The PDK used here is ASAP7 with modified .lib files: the timing, capacitance and power values were changed, while the .lef, .gds and wire RC files are unchanged. All results below are for the modified .lib, and differ from what the original PDK gives.

File: src/rtl/mem_access_ctrl.sv
// Load/store controller between the CPU pipeline and a word-organised data memory.
// Optional build macro MEM_ALIGN_CHECK_EN: when defined, misaligned requests are errors;
// otherwise the low address bits below the access size are cleared and the access proceeds.
module mem_access_ctrl #(
    parameter int unsigned MEM_WORDS = 64,
    parameter logic [31:0] BASE_ADDR = 32'h0000_0000
) (
    input  logic        clk,
    input  logic        rst_n,
    input  logic        req_valid,
    output logic        req_ready,
    input  logic        req_write,
    input  logic [1:0]  req_size,
    input  logic        req_unsigned,
    input  logic [31:0] req_addr,
    input  logic [31:0] req_wdata,
    output logic        resp_valid,
    output logic [31:0] resp_rdata,
    output logic        resp_err,
    output logic        MemRead,
    output logic        MemWrite,
    output logic [31:0] mem_addr,
    output logic [31:0] mem_wdata,
    input  logic [31:0] mem_rdata
);

    typedef enum logic [1:0] {IDLE, RD, WR, RESP} state_t;
    typedef enum logic [1:0] {SZ_BYTE, SZ_HALF, SZ_WORD, SZ_RSVD} size_t;

    localparam logic [31:0] SPAN_BYTES = 32'(MEM_WORDS * 4);

    state_t      state, state_nxt;
    logic        accept;

    logic        cap_write;
    size_t       cap_size;
    logic        cap_unsigned;
    logic [31:0] cap_addr;
    logic [31:0] cap_wdata;
    logic        cap_err;
    logic [31:0] rd_word;

    logic [31:0] req_addr_eff;
    logic        misaligned;
    logic        out_of_range;
    logic        req_err;
    logic [32:0] addr_offset;

    assign accept = req_valid && (state == IDLE);

    // Request classification on the raw inputs, valid in the acceptance cycle.
    always_comb begin
        // NOTE: every signal gets a default before any branch so no latch is inferred.
        req_addr_eff = req_addr;
        misaligned   = 1'b0;
`ifdef MEM_ALIGN_CHECK_EN
        case (req_size)
            2'd1:    misaligned = req_addr[0];
            2'd2:    misaligned = |req_addr[1:0];
            default: misaligned = 1'b0;
        endcase
`else
        case (req_size)
            2'd1:    req_addr_eff[0]   = 1'b0;
            2'd2:    req_addr_eff[1:0] = 2'b00;
            default: req_addr_eff      = req_addr;
        endcase
`endif
        // Underflow below BASE_ADDR shows up as bit 32 of the 33-bit offset.
        addr_offset  = {1'b0, req_addr} - {1'b0, BASE_ADDR};
        out_of_range = addr_offset[32] || (addr_offset[31:0] >= SPAN_BYTES);
        req_err      = misaligned || out_of_range || (req_size == 2'd3);
    end

    always_ff @(posedge clk) begin
        // NOTE: the reset here is synchronous and clears every captured register, not just state.
        if (!rst_n) begin
            state        <= IDLE;
            cap_write    <= 1'b0;
            cap_size     <= SZ_BYTE;
            cap_unsigned <= 1'b0;
            cap_addr     <= '0;
            cap_wdata    <= '0;
            cap_err      <= 1'b0;
            rd_word      <= '0;
        end else begin
            // NOTE: sequential state uses non-blocking assignments so all registers update together.
            state <= state_nxt;
            if (accept) begin
                cap_write    <= req_write;
                cap_size     <= size_t'(req_size);
                cap_unsigned <= req_unsigned;
                cap_addr     <= req_addr_eff;
                cap_wdata    <= req_wdata;
                cap_err      <= req_err;
            end
            if (state == RD) begin
                rd_word <= mem_rdata;
            end
        end
    end

    always_comb begin
        state_nxt = state;
        case (state)
            IDLE: begin
                if (accept) begin
                    if (req_err) begin
                        state_nxt = RESP;
                    end else if (!req_write || (req_size != 2'd2)) begin
                        state_nxt = RD;
                    end else begin
                        state_nxt = WR;
                    end
                end
            end
            RD:      state_nxt = cap_write ? WR : RESP;
            WR:      state_nxt = RESP;
            RESP:    state_nxt = IDLE;
            default: state_nxt = IDLE;
        endcase
    end

    // Sub-word stores merge the new lane(s) into the word fetched during RD.
    logic [31:0] merged_word;
    always_comb begin
        merged_word = rd_word;
        case (cap_size)
            SZ_BYTE: merged_word[{cap_addr[1:0], 3'b000} +: 8]  = cap_wdata[7:0];
            SZ_HALF: merged_word[{cap_addr[1], 4'b0000} +: 16] = cap_wdata[15:0];
            default: merged_word = cap_wdata;
        endcase
    end

    logic [7:0]  lane_byte;
    logic [15:0] lane_half;
    logic [31:0] load_data;
    always_comb begin
        lane_byte = rd_word[{cap_addr[1:0], 3'b000} +: 8];
        lane_half = rd_word[{cap_addr[1], 4'b0000} +: 16];
        case (cap_size)
            SZ_BYTE: load_data = {{24{~cap_unsigned & lane_byte[7]}}, lane_byte};
            SZ_HALF: load_data = {{16{~cap_unsigned & lane_half[15]}}, lane_half};
            default: load_data = rd_word;
        endcase
    end

    // All outputs decode from registered state and captured fields only.
    always_comb begin
        req_ready  = (state == IDLE);
        MemRead    = (state == RD);
        MemWrite   = (state == WR);
        mem_addr   = '0;
        mem_wdata  = '0;
        resp_valid = (state == RESP);
        resp_err   = 1'b0;
        resp_rdata = '0;
        if ((state == RD) || (state == WR)) begin
            mem_addr = {cap_addr[31:2], 2'b00} - BASE_ADDR;
        end
        if (state == WR) begin
            mem_wdata = merged_word;
        end
        if (state == RESP) begin
            resp_err = cap_err;
            if (!cap_write && !cap_err) begin
                resp_rdata = load_data;
            end
        end
    end

endmodule

File: config.mk
export PLATFORM = asap7
export DESIGN_NAME = mem_access_ctrl
export DESIGN_NICKNAME = d
export VERILOG_FILES = /design/src/rtl/mem_access_ctrl.sv
export SDC_FILE = /design/constraint.sdc
export NUM_CORES = 1
export LEC_CHECK = 0
export BC_NLDM_LIB_FILES = /design/modified/asap7sc7p5t_AO_RVT_FF_nldm_211120.lib /design/modified/asap7sc7p5t_INVBUF_RVT_FF_nldm_220122.lib /design/modified/asap7sc7p5t_OA_RVT_FF_nldm_211120.lib /design/modified/asap7sc7p5t_SIMPLE_RVT_FF_nldm_211120.lib /design/modified/asap7sc7p5t_SEQ_RVT_FF_nldm_220123.lib
export BUFFER_PORTS_ARGS = -buffer_cell BUFx4_ASAP7_75t_R
export CAP_MARGIN = 5
export CORE_UTILIZATION = 50
export CORNER = BC
export CTS_BUF_LIST = BUFx8_ASAP7_75t_R
export CTS_CLUSTER_SIZE = 16
export DETAILED_ROUTE_END_ITERATION = 8
export GPL_TIMING_DRIVEN = 0
export PLACE_DENSITY = 0.89
export SYNTH_ARGS = -nofsm -noshare
export SYNTH_HDL_FRONTEND = slang
export SYNTH_SLANG_ARGS = --single-unit
File: constraint.sdc
# times in ps, capacitances in fF
create_clock -name clk -period 260 [get_ports clk]
set_input_delay 26 -clock clk [delete_from_list [all_inputs] [get_ports clk]]
set_output_delay 26 -clock clk [all_outputs]
set_load 2 [all_outputs]
File: asap7_excerpts/config.mk
# Excerpt of asap7/config.mk
# The design's config.mk overrides what is set with ?=.
export DONT_USE_CELLS          = *x1p*_ASAP7* *xp*_ASAP7*
export DONT_USE_CELLS          += SDF* ICG*
export MIN_ROUTING_LAYER       ?= M2
export MIN_CLK_ROUTING_LAYER   ?= M4
export MAX_ROUTING_LAYER       ?= M7
File: asap7_excerpts/tech.lef
# Excerpt of asap7/lef/asap7_tech_1x_201209.lef
LAYER M1
  TYPE ROUTING ;
  DIRECTION VERTICAL ;
  PITCH 0.036 ;
  WIDTH 0.018 ;
END M1
LAYER M2
  TYPE ROUTING ;
  DIRECTION HORIZONTAL ;
  WIDTH 0.018 ;
  PITCH 0.045 0.036 ;
END M2
LAYER M3
  TYPE ROUTING ;
  DIRECTION VERTICAL ;
  PITCH 0.036 ;
  WIDTH 0.018 ;
END M3
LAYER M4
  TYPE ROUTING ;
  DIRECTION HORIZONTAL ;
  PITCH 0.048 ;
  WIDTH 0.024 ;
END M4
LAYER M5
  TYPE ROUTING ;
  DIRECTION VERTICAL ;
  PITCH 0.048 ;
  WIDTH 0.024 ;
END M5
LAYER M6
  TYPE ROUTING ;
  DIRECTION HORIZONTAL ;
  PITCH 0.064 ;
  WIDTH 0.032 ;
END M6
LAYER M7
  TYPE ROUTING ;
  DIRECTION VERTICAL ;
  PITCH 0.064 ;
  WIDTH 0.032 ;
  TYPE ROUTING ;
  DIRECTION VERTICAL ;
END M7
# Excerpt of asap7/lef/asap7sc7p5t_28_R_1x_220121a.lef
SITE asap7sc7p5t
  CLASS CORE ;
  SIZE 0.054 BY 0.270 ;
END asap7sc7p5t
File: asap7_excerpts/setRC.tcl
# Excerpt of asap7/setRC.tcl
# kohm/um and fF/um, for estimates until the routed wires are extracted.
set_layer_rc -layer M2 -resistance 4.62311E-02 -capacitance 1.84542E-01
set_layer_rc -layer M3 -resistance 3.63251E-02 -capacitance 1.53955E-01
set_layer_rc -layer M4 -resistance 2.03083E-02 -capacitance 1.89434E-01
set_layer_rc -layer M5 -resistance 1.93005E-02 -capacitance 1.71593E-01
set_layer_rc -layer M6 -resistance 1.18619E-02 -capacitance 1.76146E-01
set_layer_rc -layer M7 -resistance 1.25311E-02 -capacitance 1.47030E-01
set_wire_rc -signal -resistance 3.23151E-02 -capacitance 1.73323E-01
set_wire_rc -clock -resistance 5.13971E-02 -capacitance 1.44549E-01
File: asap7_excerpts/modified/cells.lib
/* modified .lib: these are not the original PDK's values */
/* An excerpt, not the whole library; the values are the modified ones that the flow read. It holds,
   for a selection of cell families, the type with the most instances after synthesis of run 1. Some
   cells of the worst setup path after synthesis of run 1 are included. Delay tables are given for
   some arcs of that path, cut to the rows and columns near its slews and loads. Further tables are
   examples, with their first few index points only. Units and nominal conditions, the same in each
   file, are given once. Everything else is left out. */
/* /design/modified/asap7sc7p5t_AO_RVT_FF_nldm_211120.lib (modified) */
library (asap7sc7p5t_AO_RVT_FF_nldm_211120) {
  delay_model : table_lookup;
  capacitive_load_unit (1,ff);
  leakage_power_unit : "1pW";
  time_unit : "1ps";
  voltage_unit : "1V";
  nom_voltage : 0.77;
  lu_table_template (delay_template_7x7_x1) {
    variable_1 : input_net_transition;
    variable_2 : total_output_net_capacitance;
  }
  cell (AO21x1_ASAP7_75t_R) {
    area : 0.08748;
    leakage_power () {
      value : 194.376;
    }
    pin (Y) {
      direction : output;
      function : "(A1 * A2) + (B)";
      timing () {
        related_pin : "A1";
        timing_sense : positive_unate;
        timing_type : combinational;
        cell_fall (delay_template_7x7_x1) {
          index_1 ("10, 20, 40, 80");
          index_2 ("1.44, 2.88, 5.76");
          values ( \
            "28.333, 34.3179, 45.2654", \
            "32.9059, 38.902, 49.8582", \
            "39.6334, 45.8015, 56.934", \
            "49.3924, 55.4627, 66.7784" \
          );
        }
      }
    }
    pin (A1) {
      direction : input;
      capacitance : 0.74401;
      rise_capacitance : 0.74401;
      fall_capacitance : 0.733916;
    }
    pin (A2) {
      direction : input;
      capacitance : 0.761008;
      rise_capacitance : 0.761008;
      fall_capacitance : 0.760801;
    }
    pin (B) {
      direction : input;
      capacitance : 0.761356;
      rise_capacitance : 0.752182;
      fall_capacitance : 0.761356;
    }
  }
}
/* /design/modified/asap7sc7p5t_INVBUF_RVT_FF_nldm_220122.lib (modified) */
library (asap7sc7p5t_INVBUF_RVT_FF_nldm_211120) {
  lu_table_template (delay_template_7x7_x1) {
    variable_1 : input_net_transition;
    variable_2 : total_output_net_capacitance;
  }
  cell (BUFx2_ASAP7_75t_R) {
    area : 0.0729;
    leakage_power () {
      value : 126.119;
    }
    pin (Y) {
      direction : output;
      function : "A";
    }
    pin (A) {
      direction : input;
      capacitance : 0.623205;
      rise_capacitance : 0.623205;
      fall_capacitance : 0.622842;
    }
  }
  cell (BUFx3_ASAP7_75t_R) {
    area : 0.08748;
    pin (Y) {
      direction : output;
      function : "A";
      timing () {
        related_pin : "A";
        timing_sense : positive_unate;
        timing_type : combinational;
        cell_fall (delay_template_7x7_x1) {
          index_1 ("10, 20, 40");
          index_2 ("5.76, 11.52, 23.04");
          values ( \
            "24.2679, 30.6994, 42.8799", \
            "28.4026, 34.8513, 47.0219", \
            "34.8783, 41.4538, 53.6823" \
          );
        }
      }
    }
    pin (A) {
      direction : input;
      capacitance : 0.748994;
      rise_capacitance : 0.748835;
      fall_capacitance : 0.748994;
    }
  }
  cell (INVx1_ASAP7_75t_R) {
    area : 0.04374;
    leakage_power () {
      value : 41.0964;
    }
    pin (Y) {
      direction : output;
      function : "!A";
      timing () {
        related_pin : "A";
        timing_sense : negative_unate;
        timing_type : combinational;
        cell_fall (delay_template_7x7_x1) {
          index_1 ("10, 20, 40");
          index_2 ("1.44, 2.88, 5.76");
          values ( \
            "7.38114, 10.5738, 16.7164", \
            "9.44899, 13.3538, 19.7618", \
            "12.1055, 17.3857, 25.3424" \
          );
        }
      }
    }
    pin (A) {
      direction : input;
      capacitance : 0.834134;
      rise_capacitance : 0.834087;
      fall_capacitance : 0.834134;
    }
  }
}
/* /design/modified/asap7sc7p5t_OA_RVT_FF_nldm_211120.lib (modified) */
library (asap7sc7p5t_OA_RVT_FF_nldm_211120) {
  lu_table_template (delay_template_7x7_x1) {
    variable_1 : input_net_transition;
    variable_2 : total_output_net_capacitance;
  }
  power_lut_template (power_template_7x7_x1) {
    variable_1 : input_transition_time;
    variable_2 : total_output_net_capacitance;
  }
  cell (OA211x2_ASAP7_75t_R) {
    area : 0.11664;
    leakage_power () {
      value : 153.818;
    }
    pin (Y) {
      direction : output;
      function : "(A1 * B * C) + (A2 * B * C)";
      internal_power () {
        related_pin : "C";
        when : "(!A1 * A2 * B)";
        rise_power (power_template_7x7_x1) {
          index_1 ("5, 10");
          index_2 ("1.44, 2.88, 5.76");
          values ( \
            "0.215265, 0.220893, 0.229554", \
            "0.213269, 0.218706, 0.227442" \
          );
        }
      }
    }
    pin (A1) {
      direction : input;
      capacitance : 0.503284;
      rise_capacitance : 0.499074;
      fall_capacitance : 0.503284;
    }
    pin (A2) {
      direction : input;
      capacitance : 0.53049;
      rise_capacitance : 0.530162;
      fall_capacitance : 0.53049;
    }
    pin (B) {
      direction : input;
      capacitance : 0.406426;
      rise_capacitance : 0.406426;
      fall_capacitance : 0.400171;
    }
    pin (C) {
      direction : input;
      capacitance : 0.415953;
      rise_capacitance : 0.415953;
      fall_capacitance : 0.408402;
    }
  }
  cell (OA21x2_ASAP7_75t_R) {
    area : 0.10206;
    pin (Y) {
      direction : output;
      function : "(A1 * B) + (A2 * B)";
      timing () {
        related_pin : "A1";
        timing_sense : positive_unate;
        timing_type : combinational;
        cell_rise (delay_template_7x7_x1) {
          index_1 ("10, 20");
          index_2 ("1.44, 2.88");
          values ( \
            "19.4977, 22.3835", \
            "22.6922, 25.5483" \
          );
        }
      }
    }
    pin (A1) {
      direction : input;
      capacitance : 0.575072;
      rise_capacitance : 0.567412;
      fall_capacitance : 0.575072;
    }
    pin (A2) {
      direction : input;
      capacitance : 0.603096;
      rise_capacitance : 0.603096;
      fall_capacitance : 0.603032;
    }
    pin (B) {
      direction : input;
      capacitance : 0.591779;
      rise_capacitance : 0.591779;
      fall_capacitance : 0.585204;
    }
  }
}
/* /design/modified/asap7sc7p5t_SIMPLE_RVT_FF_nldm_211120.lib (modified) */
library (asap7sc7p5t_SIMPLE_RVT_FF_nldm_250407) {
  lu_table_template (delay_template_7x7) {
    variable_1 : input_net_transition;
    variable_2 : total_output_net_capacitance;
  }
  power_lut_template (power_template_7x7) {
    variable_1 : input_transition_time;
    variable_2 : total_output_net_capacitance;
  }
  cell (AND3x1_ASAP7_75t_R) {
    area : 0.08748;
    cell_leakage_power : 94.1442;
    leakage_power () {
      value : 94.1442;
    }
    pin (Y) {
      direction : output;
      function : "(A * B * C)";
      timing () {
        related_pin : "A";
        timing_sense : positive_unate;
        timing_type : combinational;
        cell_rise (delay_template_7x7) {
          index_1 ("5, 10, 20");
          index_2 ("0.72, 1.44, 2.88");
          values ( \
            "21.0051, 24.4189, 30.2483", \
            "22.6796, 26.0745, 31.8948", \
            "25.999, 29.4117, 35.2504" \
          );
        }
      }
    }
    pin (A) {
      direction : input;
      capacitance : 0.777453;
      rise_capacitance : 0.776382;
      fall_capacitance : 0.777453;
    }
    pin (B) {
      direction : input;
      capacitance : 0.728812;
      rise_capacitance : 0.728812;
      fall_capacitance : 0.715518;
    }
    pin (C) {
      direction : input;
      capacitance : 0.768046;
      rise_capacitance : 0.768046;
      fall_capacitance : 0.753839;
    }
  }
  cell (NAND2x1_ASAP7_75t_R) {
    area : 0.08748;
    cell_leakage_power : 156.999;
    leakage_power () {
      value : 156.999;
    }
    pin (Y) {
      direction : output;
      function : "(!A) + (!B)";
      timing () {
        related_pin : "A";
        timing_sense : negative_unate;
        timing_type : combinational;
        cell_rise (delay_template_7x7) {
          index_1 ("5, 10");
          index_2 ("0.72, 1.44");
          values ( \
            "10.5467, 13.2698", \
            "12.7758, 15.5152" \
          );
        }
      }
      internal_power () {
        related_pin : "B";
        rise_power (power_template_7x7) {
          index_1 ("5, 10, 20");
          index_2 ("0.72, 1.44");
          values ( \
            "0.243452, 0.266172", \
            "0.222043, 0.241755", \
            "0.214474, 0.226266" \
          );
        }
      }
    }
    pin (A) {
      direction : input;
      capacitance : 1.38109;
      rise_capacitance : 1.38109;
      fall_capacitance : 1.338;
    }
    pin (B) {
      direction : input;
      capacitance : 1.3831;
      rise_capacitance : 1.38104;
      fall_capacitance : 1.3831;
    }
  }
  cell (NOR2x1_ASAP7_75t_R) {
    area : 0.08748;
    cell_leakage_power : 68.8093;
    leakage_power () {
      value : 68.8093;
    }
    pin (Y) {
      direction : output;
      function : "(!A * !B)";
      timing () {
        related_pin : "A";
        timing_sense : negative_unate;
        timing_type : combinational;
        cell_rise (delay_template_7x7) {
          index_1 ("5, 10, 20");
          index_2 ("0.72, 1.44");
          values ( \
            "8.51189, 10.8817", \
            "10.0408, 12.4863", \
            "12.0106, 14.9263" \
          );
        }
      }
    }
    pin (A) {
      direction : input;
      capacitance : 0.99139;
      rise_capacitance : 0.958003;
      fall_capacitance : 0.99139;
    }
    pin (B) {
      direction : input;
      capacitance : 1.00481;
      rise_capacitance : 1.00481;
      fall_capacitance : 1.00303;
    }
  }
  cell (OR3x1_ASAP7_75t_R) {
    area : 0.08748;
    cell_leakage_power : 162.359;
    leakage_power () {
      value : 162.359;
    }
    pin (Y) {
      direction : output;
      function : "(A) + (B) + (C)";
      timing () {
        related_pin : "A";
        timing_sense : positive_unate;
        timing_type : combinational;
        cell_rise (delay_template_7x7) {
          index_1 ("5, 10, 20");
          index_2 ("0.72, 1.44");
          values ( \
            "14.479, 17.4958", \
            "16.5187, 19.5393", \
            "19.3047, 22.3689" \
          );
        }
      }
    }
    pin (A) {
      direction : input;
      capacitance : 0.692917;
      rise_capacitance : 0.692917;
      fall_capacitance : 0.691615;
    }
    pin (B) {
      direction : input;
      capacitance : 0.649978;
      rise_capacitance : 0.637548;
      fall_capacitance : 0.649978;
    }
    pin (C) {
      direction : input;
      capacitance : 0.685044;
      rise_capacitance : 0.671153;
      fall_capacitance : 0.685044;
    }
  }
  cell (TIELOx1_ASAP7_75t_R) {
    area : 0.04374;
    cell_leakage_power : 1.99117;
    leakage_power () {
      value : 1.99117;
    }
    pin (L) {
      direction : output;
      function : "0";
    }
  }
  cell (XNOR2x2_ASAP7_75t_R) {
    area : 0.16038;
    cell_leakage_power : 192.956;
    leakage_power () {
      value : 192.956;
    }
    pin (Y) {
      direction : output;
      function : "(A * B) + (!A * !B)";
      timing () {
        related_pin : "A";
        timing_sense : non_unate;
        timing_type : combinational;
        cell_rise (delay_template_7x7) {
          index_1 ("5, 10");
          index_2 ("1.44, 2.88");
          values ( \
            "20.3206, 22.5426", \
            "21.4529, 23.6802" \
          );
        }
      }
    }
    pin (A) {
      direction : input;
      capacitance : 1.32033;
      rise_capacitance : 1.31251;
      fall_capacitance : 1.32033;
    }
    pin (B) {
      direction : input;
      capacitance : 1.23749;
      rise_capacitance : 1.23749;
      fall_capacitance : 1.12022;
    }
  }
}
/* /design/modified/asap7sc7p5t_SEQ_RVT_FF_nldm_220123.lib (modified) */
library (asap7sc7p5t_SEQ_RVT_FF_nldm_220123) {
  lu_table_template (delay_template_7x7) {
    variable_1 : input_net_transition;
    variable_2 : total_output_net_capacitance;
  }
  power_lut_template (passive_power_template_7x1) {
    variable_1 : input_transition_time;
  }
  cell (DFFHQNx1_ASAP7_75t_R) {
    area : 0.2916;
    leakage_power () {
      value : 177.824;
    }
    pin (QN) {
      direction : output;
      function : "IQN";
      timing () {
        related_pin : "CLK";
        timing_sense : non_unate;
        timing_type : rising_edge;
        cell_rise (delay_template_7x7) {
          index_1 ("5, 10, 20");
          index_2 ("1.44, 2.88, 5.76");
          values ( \
            "61.1922, 70.1793, 85.2217", \
            "63.7218, 72.7191, 87.7953", \
            "68.0212, 77.0067, 92.0515" \
          );
        }
      }
    }
    pin (CLK) {
      direction : input;
      capacitance : 0.579431;
      rise_capacitance : 0.574368;
      fall_capacitance : 0.579431;
      internal_power () {
        when : "(!D * !QN)";
        fall_power (passive_power_template_7x1) {
          index_1 ("5, 10");
          values ( \
            "0.751836, 0.745767" \
          );
        }
      }
    }
    pin (D) {
      direction : input;
      capacitance : 0.689698;
      rise_capacitance : 0.689698;
      fall_capacitance : 0.687374;
    }
    ff (IQN,IQNN) {
      clocked_on : "CLK";
      next_state : "!D";
    }
  }
}
(results with the modified .lib)
Use of the excerpt's cells after synthesis of run 1
Cells by type
  OA211x2: count 115, total area 13.414 µm²
  DFFHQNx1: count 103, total area 30.035 µm²
  NAND2x1: count 94, total area 8.223 µm²
  OA21x2: count 56, total area 5.715 µm²
  NOR2x1: count 48, total area 4.199 µm²
  INVx1: count 47, total area 2.056 µm²
  BUFx2: count 46, total area 3.353 µm²
  OR3x1: count 37, total area 3.237 µm²
  AO21x1: count 33, total area 2.887 µm²
  BUFx3: count 24, total area 2.100 µm²
  AND3x1: count 14, total area 1.225 µm²
  XNOR2x2: count 1, total area 0.160 µm²
  TIELOx1: count 1, total area 0.044 µm²
  other types (16): count 132, total area 15.440 µm²
  all cells: count 751, total area 92.087 µm²

Slew, load and delay along the worst setup path after synthesis of run 1
Ideal clock, no wire load.
Start of the path
  kind: reg-to-output
  clock arrival at the launching flip-flop: 0.0 ps
Arc by arc
  DFFHQNx1: arc CLK to QN, transitions rise to rise, input slew 0.0 ps, fanout 3, load 3.51 fF, cell delay 70.9 ps
  BUFx3: arc A to Y, transitions rise to rise, input slew 48.6 ps, fanout 10, load 6.16 fF, cell delay 34.1 ps
  INVx1: arc A to Y, transitions rise to fall, input slew 22.0 ps, fanout 2, load 1.51 fF, cell delay 9.9 ps
  BUFx3: arc A to Y, transitions fall to fall, input slew 11.9 ps, fanout 10, load 9.75 fF, cell delay 29.5 ps
  BUFx3: arc A to Y, transitions fall to fall, input slew 25.7 ps, fanout 10, load 7.20 fF, cell delay 31.9 ps
  AO21x1: arc A1 to Y, transitions fall to fall, input slew 20.8 ps, fanout 2, load 2.15 fF, cell delay 36.1 ps
  OAI22x1: arc B2 to Y, transitions fall to rise, input slew 23.3 ps, fanout 1, load 0.57 fF, cell delay 15.3 ps
  OA21x2: arc A1 to Y, transitions rise to rise, input slew 19.9 ps, fanout 1, load 2.00 fF, cell delay 23.8 ps
At the end point
  arrival time: 251.5 ps
  data required time: 234.0 ps
  setup slack: -17.5 ps

(results with the modified .lib)
==> impl_metrics.toml, run 1 <==
[synth]
ys_warn_count = 1
yosys_register_bits = 103
syn-cell-area_sq_um = 92.1
ys_seq_area_frac = 0.326
syn_avg_cell_area_sq_um = 0.123
async_reset_ff_frac = 0
yosys_most_used_dff = "DFFHQNx1"
synthCells = 751
synthDistinctLibCells = 29

[die]
io_pins = 204
fp.dieW_um = 15.6
core_sq_um = 179
start_util = 0.516
die_area_sq_um = 242
rows = 49
die_h_um = 15.6

[timing]
setup_slack_ps = -95.4
fmax_mhz = 2810
drv_slew = 0
maxSlewHeadroom = 0.705
fin_crit_sh = 1.37
fin_crit_ps = 355
clock_skew_ps = 4.35
worst_slew_pin_slew_ps = 94.3
rsz0062_at_grt = "true"
hold_violations = 0
setup_violations = 156
tns_ps = -8062

[outcome]
run_status = "finished, violations left"
violations = "negative setup slack"

[global_route]
grt_pass1_vias = 8471
grt.overflow.total = 0
grt_pass1_wl_um = 4580
grt_max_degree = 19
grt_usage = 0.150

[layout]
nets = 1180
drive_gt1_frac = 0.643
layout.cells.non_filler = 1180
final_common_cell = "OA211x2"
num-fill-cells = 718
syn2layout_area_growth_pct = 50.1
num_antenna_cells = 0
design_area_sq_um = 138
final_cell_mix = "OA211x2, BUFx6f, BUFx4"

[critical_path]
end_kind = "output port"
crit_fanout = 5
cp_cell_sequence = "BUFx3 > AND2x2 > OA211x2 > OA211x2 > BUFx6f > OA21x2 > BUFx6f"
cp_slowest_stage_delay_ps = 85
arrival_ps = 329
criticalPathCategory = "reg2out"
crit_slowest_cell = "DFFHQNx2"
cp.required_ps = 234
critPathLaunchType = "flip-flop"

[clocking]
htree_levels = 3
clock-root-buffer = "BUFx8"
clock_latency_ps = 61
cts.sinks = 103
clockBufferDepth = 2
numCtsBuffers = 9
cts.clk_slew.worst_paths_ps = 24
cts_tree = "built"

[power]
p_leak_nw = 162
power_density_nw_per_um2 = 13100
peakVddDrop_uv = 4440

[routing]
vias = 9241
drt_first_pass_iters = 4
route.detailed.drc = 0
ant_nets = 0
wl_per_cell_um = 2.69
vias_per_cell = 7.83
drt_wl_total_um = 3170
detailedRoute.firstIterationViolations = 281

[placed_design]
placed_area_sq_um = 116
place_inst = 1050
dp_hpwl_um = 2110
io_buffers = 200
gp_congestion = 0.599

[hold_path]
min_path_type = "in2reg"

[run]
maxCapViolations = 0
## flip-flops by register name, summed over array words and instances (netlist names)
name	flops
rd_word	32
cap_err	1
state	2
cap_unsigned	1
cap_wdata	32
cap_addr	32
cap_write	1
cap_size	2
## final cells by class
class	instances	area, sq um	share of cell area
clock buffers	9	1.57	0.0114
well taps	98	2.86	0.0207
clock inverters	7	0.846	0.00612
multi-input cells	529	56.9	0.412
inverters	48	2.32	0.0168
plain buffers	68	8.47	0.0613
repair buffers	315	35.0	0.253
flip-flops and latches	103	30.1	0.218
tie cells	2	0.0875	0.000633
repair inverters	1	0.0583	0.000422
## worst max-delay path: cells and delay by family, from the launching register on
kind	cells	cell delay, ps
compound gates	3	86
flops	1	85
buf+inv	3	73
simple gates	1	21
## cell usage after synthesis (8+ instances only)
library cell	instances	area, sq um
DFFHQNx1	103	30.0
OA211x2	115	13.4
BUFx2	46	3.35
AO21x1	33	2.89
OR2x2	33	2.89
NAND2x1	94	8.22
AND3x1	14	1.22
INVx1	47	2.06
OR3x1	37	3.24
AOI21x1	21	2.45
OA21x2	56	5.72
AOI211x1	8	1.40
AO32x1	9	1.05
NOR2x1	48	4.20
BUFx3	24	2.10
AND2x2	13	1.14
OAI21x1	8	0.933
## through the flow
step / hold WS (ps) / worst slack (ps) / total power, W / util
2_1_floorplan: 34.4 / -1.85 / 0.00118 / -
3_3_place_gp: 57.0 / -47.3 / 0.00131 / 0.649
3_5_place_dp: 57.2 / -47.2 / 0.00132 / 0.649
4_1_cts: 4.16 / -85.8 / 0.00176 / 0.760
5_1_grt: 0.642 / -102 / 0.00184 / 0.774
6_report: 3.51 / -95.4 / 0.00181 / 0.774
## kinds of logic (layout without fill, tap and decap cells)
family	Yosys count	after routing	synth area share
simple gates	254	257	0.246
other cells	1	2	0.000475
compound gates	271	271	0.339
buf+inv	121	448	0.0871
xor+xnor	1	1	0.00174
flops	103	103	0.326
## power by group
part / total, W / leakage (nW) / switching, W / internal, W
registers: 0.000791 / 19.8 / 0.0000875 / 0.000703
logic: 0.000658 / 140 / 0.000367 / 0.000292
clock network: 0.000362 / 2.60 / 0.000263 / 0.0000995
## final timing paths
| check | from | endpoint | slack [ps] | cells past startpoint |
|---|---|---|---|---|
| setup / recovery | cap_size[0] | resp_rdata[28] | -95 | 7 |
| setup reg to reg | state[0] | cap_addr[24] | -14 | 9 |
| hold reg to reg | cap_wdata[21] | cap_wdata[21] | 72 | 2 |
| hold / removal | req_wdata[30] | cap_wdata[30] | 4 | 3 |
## metal layers
metal  global-route usage  wire (um)
M2                  0.305        956
M3                  0.316       1600
M4                 0.0645        461
M5                 0.0437        154
M6                      0          2
M7                      0          0
## timing repair
item                                    CTS  global route
endpoints found under the setup margin  123           171
pin swaps                                46            38
setup buffers                            23             6
hold endpoints to repair                 72             0
resized for setup                       296            52
gates cloned                             15             5
hold buffers                             70             0
(Power assumes the default switching activity.)
==> run 2: changes to the inputs <==
--- a/config.mk
+++ b/config.mk
@@ -8,13 +8,14 @@
 export BC_NLDM_LIB_FILES = /design/modified/asap7sc7p5t_AO_RVT_FF_nldm_211120.lib /design/modified/asap7sc7p5t_INVBUF_RVT_FF_nldm_220122.lib /design/modified/asap7sc7p5t_OA_RVT_FF_nldm_211120.lib /design/modified/asap7sc7p5t_SIMPLE_RVT_FF_nldm_211120.lib /design/modified/asap7sc7p5t_SEQ_RVT_FF_nldm_220123.lib
 export BUFFER_PORTS_ARGS = -buffer_cell BUFx4_ASAP7_75t_R
 export CAP_MARGIN = 5
-export CORE_UTILIZATION = 50
+export CORE_UTILIZATION = 52
 export CORNER = BC
 export CTS_BUF_LIST = BUFx8_ASAP7_75t_R
 export CTS_CLUSTER_SIZE = 16
 export DETAILED_ROUTE_END_ITERATION = 8
 export GPL_TIMING_DRIVEN = 0
-export PLACE_DENSITY = 0.89
+export PLACE_DENSITY = 0.88
+export SETUP_SLACK_MARGIN = 20.0
 export SYNTH_ARGS = -nofsm -noshare
 export SYNTH_HDL_FRONTEND = slang
 export SYNTH_SLANG_ARGS = --single-unit
==> constraint.sdc (replaced) <==
# times in ps, capacitances in fF
create_clock -name clk -period 340 [get_ports clk]
set_input_delay 34 -clock clk [delete_from_list [all_inputs] [get_ports clk]]
set_output_delay 34 -clock clk [all_outputs]
set_load 2 [all_outputs]
(results with the modified .lib)
==> run 2 against run 1 <==
The run still ends with negative setup slack unresolved. Clock power is 26% lower. Clock skew is 0.11 ps lower. Wire length is 7.5% higher. First-iteration DRC count is 12% lower. Sequential power is 24% lower. Combinational power is 23% lower. Global-route usage is 1.0 points higher. Total power is 24% lower. Utilization is 2.9 points higher. Count of clock-buffer cells in the layout stayed put. Die area is 3.4% lower. Critical path type unchanged. Largest power group unchanged.
==> impl_metrics.toml, run 2 (synthesized netlist as in run 1, its figures left out) <==
[layout]
num_antenna_cells = 0
final_common_cell = "OA211x2"
final_cell_mix = "OA211x2, BUFx4, BUFx6f"
design_area_sq_um = 138
final_core_util = 0.803
syn2layout_area_growth_pct = 49.5
top_regs = "cap_addr: 32 flops, cap_wdata: 32 flops, rd_word: 32 flops"
register_area_sq_um = 30.1
drive_gt1_frac = 0.648
nets = 1182
num-fill-cells = 662
multiInputGateArea_sq_um = 57.2

[timing]
tns_ps = -1108
worst_slew_pin_slew_ps = 97.3
setup_violations = 94
clock_skew_ps = 4.25
setup_slack_ps = -23.3
maxSlewHeadroom = 0.696
hold_violations = 0
fmax_mhz = 2750
fin_crit_ps = 363
rsz0062_at_grt = "true"
fin_hold_ws_ps = 9.34
fin_crit_sh = 1.07
drv_slew = 0

[clocking]
clock-root-buffer = "BUFx8"
cts.clk_slew.worst_paths_ps = 23
cts.sinks = 103
clock_latency_ps = 61
clockBufferDepth = 2
numCtsBuffers = 9
htree_levels = 3
cts_tree = "built"

[placed_design]
io_buffers = 200
dp_hpwl_um = 2080
dp_slack_ps = 13.0
gp_congestion = 0.605
placed_area_sq_um = 115

[run]
maxCapViolations = 0

[die]
die_area_sq_um = 234
core_sq_um = 171
start_util = 0.537
io_pins = 204
fp.dieW_um = 15.3
die_h_um = 15.3
rows = 48

[routing]
ant_nets = 0
detailedRoute.firstIterationViolations = 247
vias = 9536
drt_wl_total_um = 3410
wl_per_cell_um = 2.89
route.detailed.drc = 0
vias_per_cell = 8.09
drt_first_pass_iters = 4

[power]
power_density_nw_per_um2 = 10000
switching_share = 0.397
pwr-share-clk = 0.194
p_leak_nw = 162
seq_power_share = 0.438
power_frac_comb = 0.367
peakVddDrop_uv = 3800
p_switching_w = 0.000549
intPower_w = 0.000833

[global_route]
grt_usage = 0.160
grt_pass1_wl_um = 4640
grt.overflow.total = 0
grt_pass1_vias = 8568
grt_max_degree = 18

[critical_path]
critical_path.startpoint = "cap_addr[1]"
r2r_cells = 6
cp.required_ps = 306
reg2reg_from = "state[0]"
end_kind = "output port"
arrival_ps = 329
criticalPathCategory = "reg2out"
rrSetupSlack_ps = 39
r2r_end = "cap_wdata[20]"
crit_fanout = 8
critPathLaunchType = "flip-flop"

[hold_path]
hold_path_end = "cap_wdata[22]"
min_path_type = "in2reg"
min_from = "rst_n"
holdPathStages = 2

[outcome]
violations = "negative setup slack"
run_status = "finished, violations left"
-- run 2: cell types whose count changed in the layout (fill, tap and decap cells not counted), moves of 2 or more --
| cell | delta |
|---|---|
| BUFx6f | -8 |
| BUFx2 | +6 |
| NAND2x1 | -5 |
| BUFx3 | +4 |
| NAND2x2 | +4 |
| BUFx4f | +3 |
| INVx2 | +3 |
| BUFx12f | -2 |
| INVx1 | -2 |
| INVx5 | -2 |
-- run 2: how the worst max path moves through the flow --
stage | end
floorplan | resp_rdata[1]
global placement | mem_wdata[26]
detailed placement | resp_rdata[2]
CTS | resp_rdata[27]
global route | resp_rdata[27]
finish | mem_wdata[25]
-- run 2: repair_timing --
item | in CTS | in global routing
setup buffers | 22 | 6
endpoints found under the setup margin | 96 | 97
pin swaps | 32 | 43
endpoints found under the hold margin | 70 | 0
gates cloned | 14 | 6
resized for setup | 280 | 65
hold buffers | 70 | 0
-- run 2: layout make-up --
| cell class | instances | share of cell area |
|---|---|---|
| timing repair buffer | 315 | 0.253 |
| inverter | 48 | 0.0166 |
| clock inverter | 6 | 0.00529 |
| tap | 96 | 0.0203 |
| clock buffer | 9 | 0.0114 |
| buffer | 71 | 0.0584 |
| sequential | 103 | 0.218 |
| tie | 2 | 0.000635 |
| multi-input combinational | 529 | 0.415 |
-- run 2: power groups by stage --
stage	clock, W	sequential [W]	combinational (W)
global placement	0	0.000613	0.000387
floorplan	0	0.000602	0.000300
finish	0.000268	0.000605	0.000508
CTS	0.000264	0.000599	0.000468
global route	0.000275	0.000606	0.000520
detailed placement	0	0.000614	0.000390
-- run 2: per-stage QoR --
stage | power [W] | instances
after floorplan | 0.000902 | 752
after global placement | 0.00100 | 1048
after detailed placement | 0.00100 | 1048
after CTS | 0.00133 | 1167
after global routing | 0.00140 | 1179
final | 0.00138 | 1179
-- run 2: metal layers --
metal  up-vias  track usage  wire (um)
M3        1111        0.333       1700
M4         215       0.0664        540
M1        3313            -          -
M5           4       0.0566        203
M6           0            0          1
M2        4893        0.325        961
M7           -            0          0
-- run 2: worst max-delay path, stage by stage, from the launching register on --
cell      delay (ps)
DFFHQNx1          70
BUFx3             33
INVx3             12
BUFx12f           24
AO21x2            43
OR2x2             34
AOI21x1           20
BUFx4f            25
==> run 3: changes to the inputs <==
--- a/config.mk
+++ b/config.mk
@@ -15,6 +15,7 @@
 export DETAILED_ROUTE_END_ITERATION = 8
 export GPL_TIMING_DRIVEN = 0
 export PLACE_DENSITY = 0.88
+export RECOVER_POWER = 50
 export SETUP_SLACK_MARGIN = 20.0
 export SYNTH_ARGS = -nofsm -noshare
 export SYNTH_HDL_FRONTEND = slang
(results with the modified .lib)
==> run 3 against run 2 <==
Global-route usage unchanged. Sequential share of layout area is 0.079 points higher. Critical endpoint is now resp_rdata[27]. Final cell count unchanged. Critical path depth is the same. Wire length shrank 0.15%. Largest cell class unchanged. Via count hardly changed. Highest routed layer unchanged. Count of clock-buffer cells in the layout is the same. Combinational power is 0.8% lower. Sequential power is essentially flat. Total power down 0.32%. The run still ends with negative setup slack unresolved.
==> impl_metrics.toml, run 3 (synthesized netlist as in run 1, its figures left out) <==
[timing]
hold_violations = 0
fin_crit_ps = 362
fin_crit_sh = 1.07
tns_ps = -1289
fmax_mhz = 2760
setup_violations = 94
worst_slew_pin_slew_ps = 98.2
drv_slew = 0
setup_slack_ps = -22.4
clock_skew_ps = 4.36
maxSlewHeadroom = 0.693
rsz0062_at_grt = "true"

[global_route]
grt_usage = 0.160
grt.overflow.total = 0
grt_max_degree = 18
grt_pass1_wl_um = 4640
grt_pass1_vias = 8568

[critical_path]
crit_fanout = 5
critical_path.most_common_cell = "BUFx6f"
criticalPathCategory = "reg2out"
cp_slowest_stage_delay_ps = 88
critical-path-top-delay-family = "flip-flops"
cp.required_ps = 306
critPathLaunchType = "flip-flop"
cp_cell_sequence = "BUFx6f > AND2x4 > OA211x2 > OA211x2 > BUFx6f > OA21x2 > BUFx6f"
end_kind = "output port"
crit_slowest_cell = "DFFHQNx2"
arrival_ps = 328
crit_buf_inv = 3

[routing]
wl_m4_um = 524
wl_per_cell_um = 2.89
route.detailed.drc = 0
vias = 9531
vias_per_cell = 8.08
detailedRoute.firstIterationViolations = 287
drt_wl_total_um = 3410
ant_nets = 0
drt_first_pass_iters = 4
wl_m3_um = 1690
wl_m2_um = 977

[placed_design]
place_inst = 1048
gp_congestion = 0.605
dp_hpwl_um = 2080
io_buffers = 200

[power]
peakVddDrop_uv = 3670
p_leak_nw = 160
power_density_nw_per_um2 = 10000

[layout]
final_cell_mix = "BUFx2, OA211x2, BUFx4"
top_regs = "cap_addr: 32 flops, cap_wdata: 32 flops, rd_word: 32 flops"
num-fill-cells = 675
nets = 1182
layout.cells.non_filler = 1179
num_antenna_cells = 0
final_core_util = 0.800
syn2layout_area_growth_pct = 49.0
drive_gt1_frac = 0.645
final_common_cell = "BUFx2"

[clocking]
clock_latency_ps = 61
htree_levels = 3
cts.clk_slew.worst_paths_ps = 23
clock-root-buffer = "BUFx8"
cts.sinks = 103
numCtsBuffers = 9
cts_tree = "built"
clockBufferDepth = 2

[die]
die_h_um = 15.3
fp.dieW_um = 15.3
core_sq_um = 171
rows = 48
io_pins = 204
die_area_sq_um = 234
start_util = 0.537

[hold_path]
min_path_type = "in2reg"

[outcome]
run_status = "finished, violations left"
violations = "negative setup slack"

[run]
maxCapViolations = 0
[run 3: changes by cell type in the layout (fill, tap and decap cells not counted), moves of 2 or more]
cell     delta
BUFx3      -11
NAND2x1     +2
BUFx2      +13
NAND2x2     -2
[run 3: routing by layer]
metal,up-vias,part of all wire,GRT usage
M4,220,0.15,0.0664
M7,-,0,0
M6,0,0.00029,0
M2,4910,0.29,0.325
M3,1086,0.50,0.333
M5,2,0.061,0.0566
M1,3313,-,-
[run 3: area by class of cell]
type,count,area [sq um],share of cell area
Clock buffer,9,1.57,0.0115
Buffer,71,7.84,0.0572
Tap cell,96,2.80,0.0204
Tie cell,2,0.0875,0.000638
Clock inverter,6,0.729,0.00531
Sequential cell,103,30.1,0.219
Timing Repair Buffer,315,34.8,0.254
Inverter,48,2.27,0.0166
Multi-Input combinational cell,529,57.0,0.415
[run 3: where the power goes]
group | internal, W | total (W) | leakage [nW] | switching [W]
registers | 0.000538 | 0.000605 | 19.8 | 0.0000674
logic | 0.000219 | 0.000504 | 138 | 0.000284
clock network | 0.0000739 | 0.000268 | 2.47 | 0.000194
total | 0.000831 | 0.00138 | 160 | 0.000546
[run 3: per-stage QoR]
stage          area [sq um]  power (W)  setup slack, ps  hold slack (ps)
6_report                137    0.00138            -22.4             9.98
5_1_grt                 137    0.00140            -27.1             8.53
4_1_cts                 134    0.00133            -21.4             6.73
3_5_place_dp            115    0.00100             13.0             65.1
3_3_place_gp            115    0.00100             14.1             65.0
2_1_floorplan          92.1   0.000902             54.5             42.4
[run 3: path summary, 6_finish.rpt]
check                startpoint        endpoint  slack, ps  cells past startpoint
setup / recovery    cap_addr[0]  resp_rdata[27]        -22                      7
hold / removal            rst_n   cap_wdata[22]         10                      2
setup reg to reg       state[0]     cap_addr[5]          2                      8
hold reg to reg   cap_wdata[17]   cap_wdata[17]         72                      2
[run 3: what timing repair did]
| item | 4_1_cts | 5_1_grt |
|---|---|---|
| gates cloned | 14 | 6 |
| hold buffers | 70 | 0 |
| endpoints found under the hold margin | 70 | 0 |
| endpoints found under the setup margin | 96 | 97 |
| setup buffers | 22 | 6 |
| pin swaps | 32 | 43 |
| gates resized for setup | 280 | 65 |
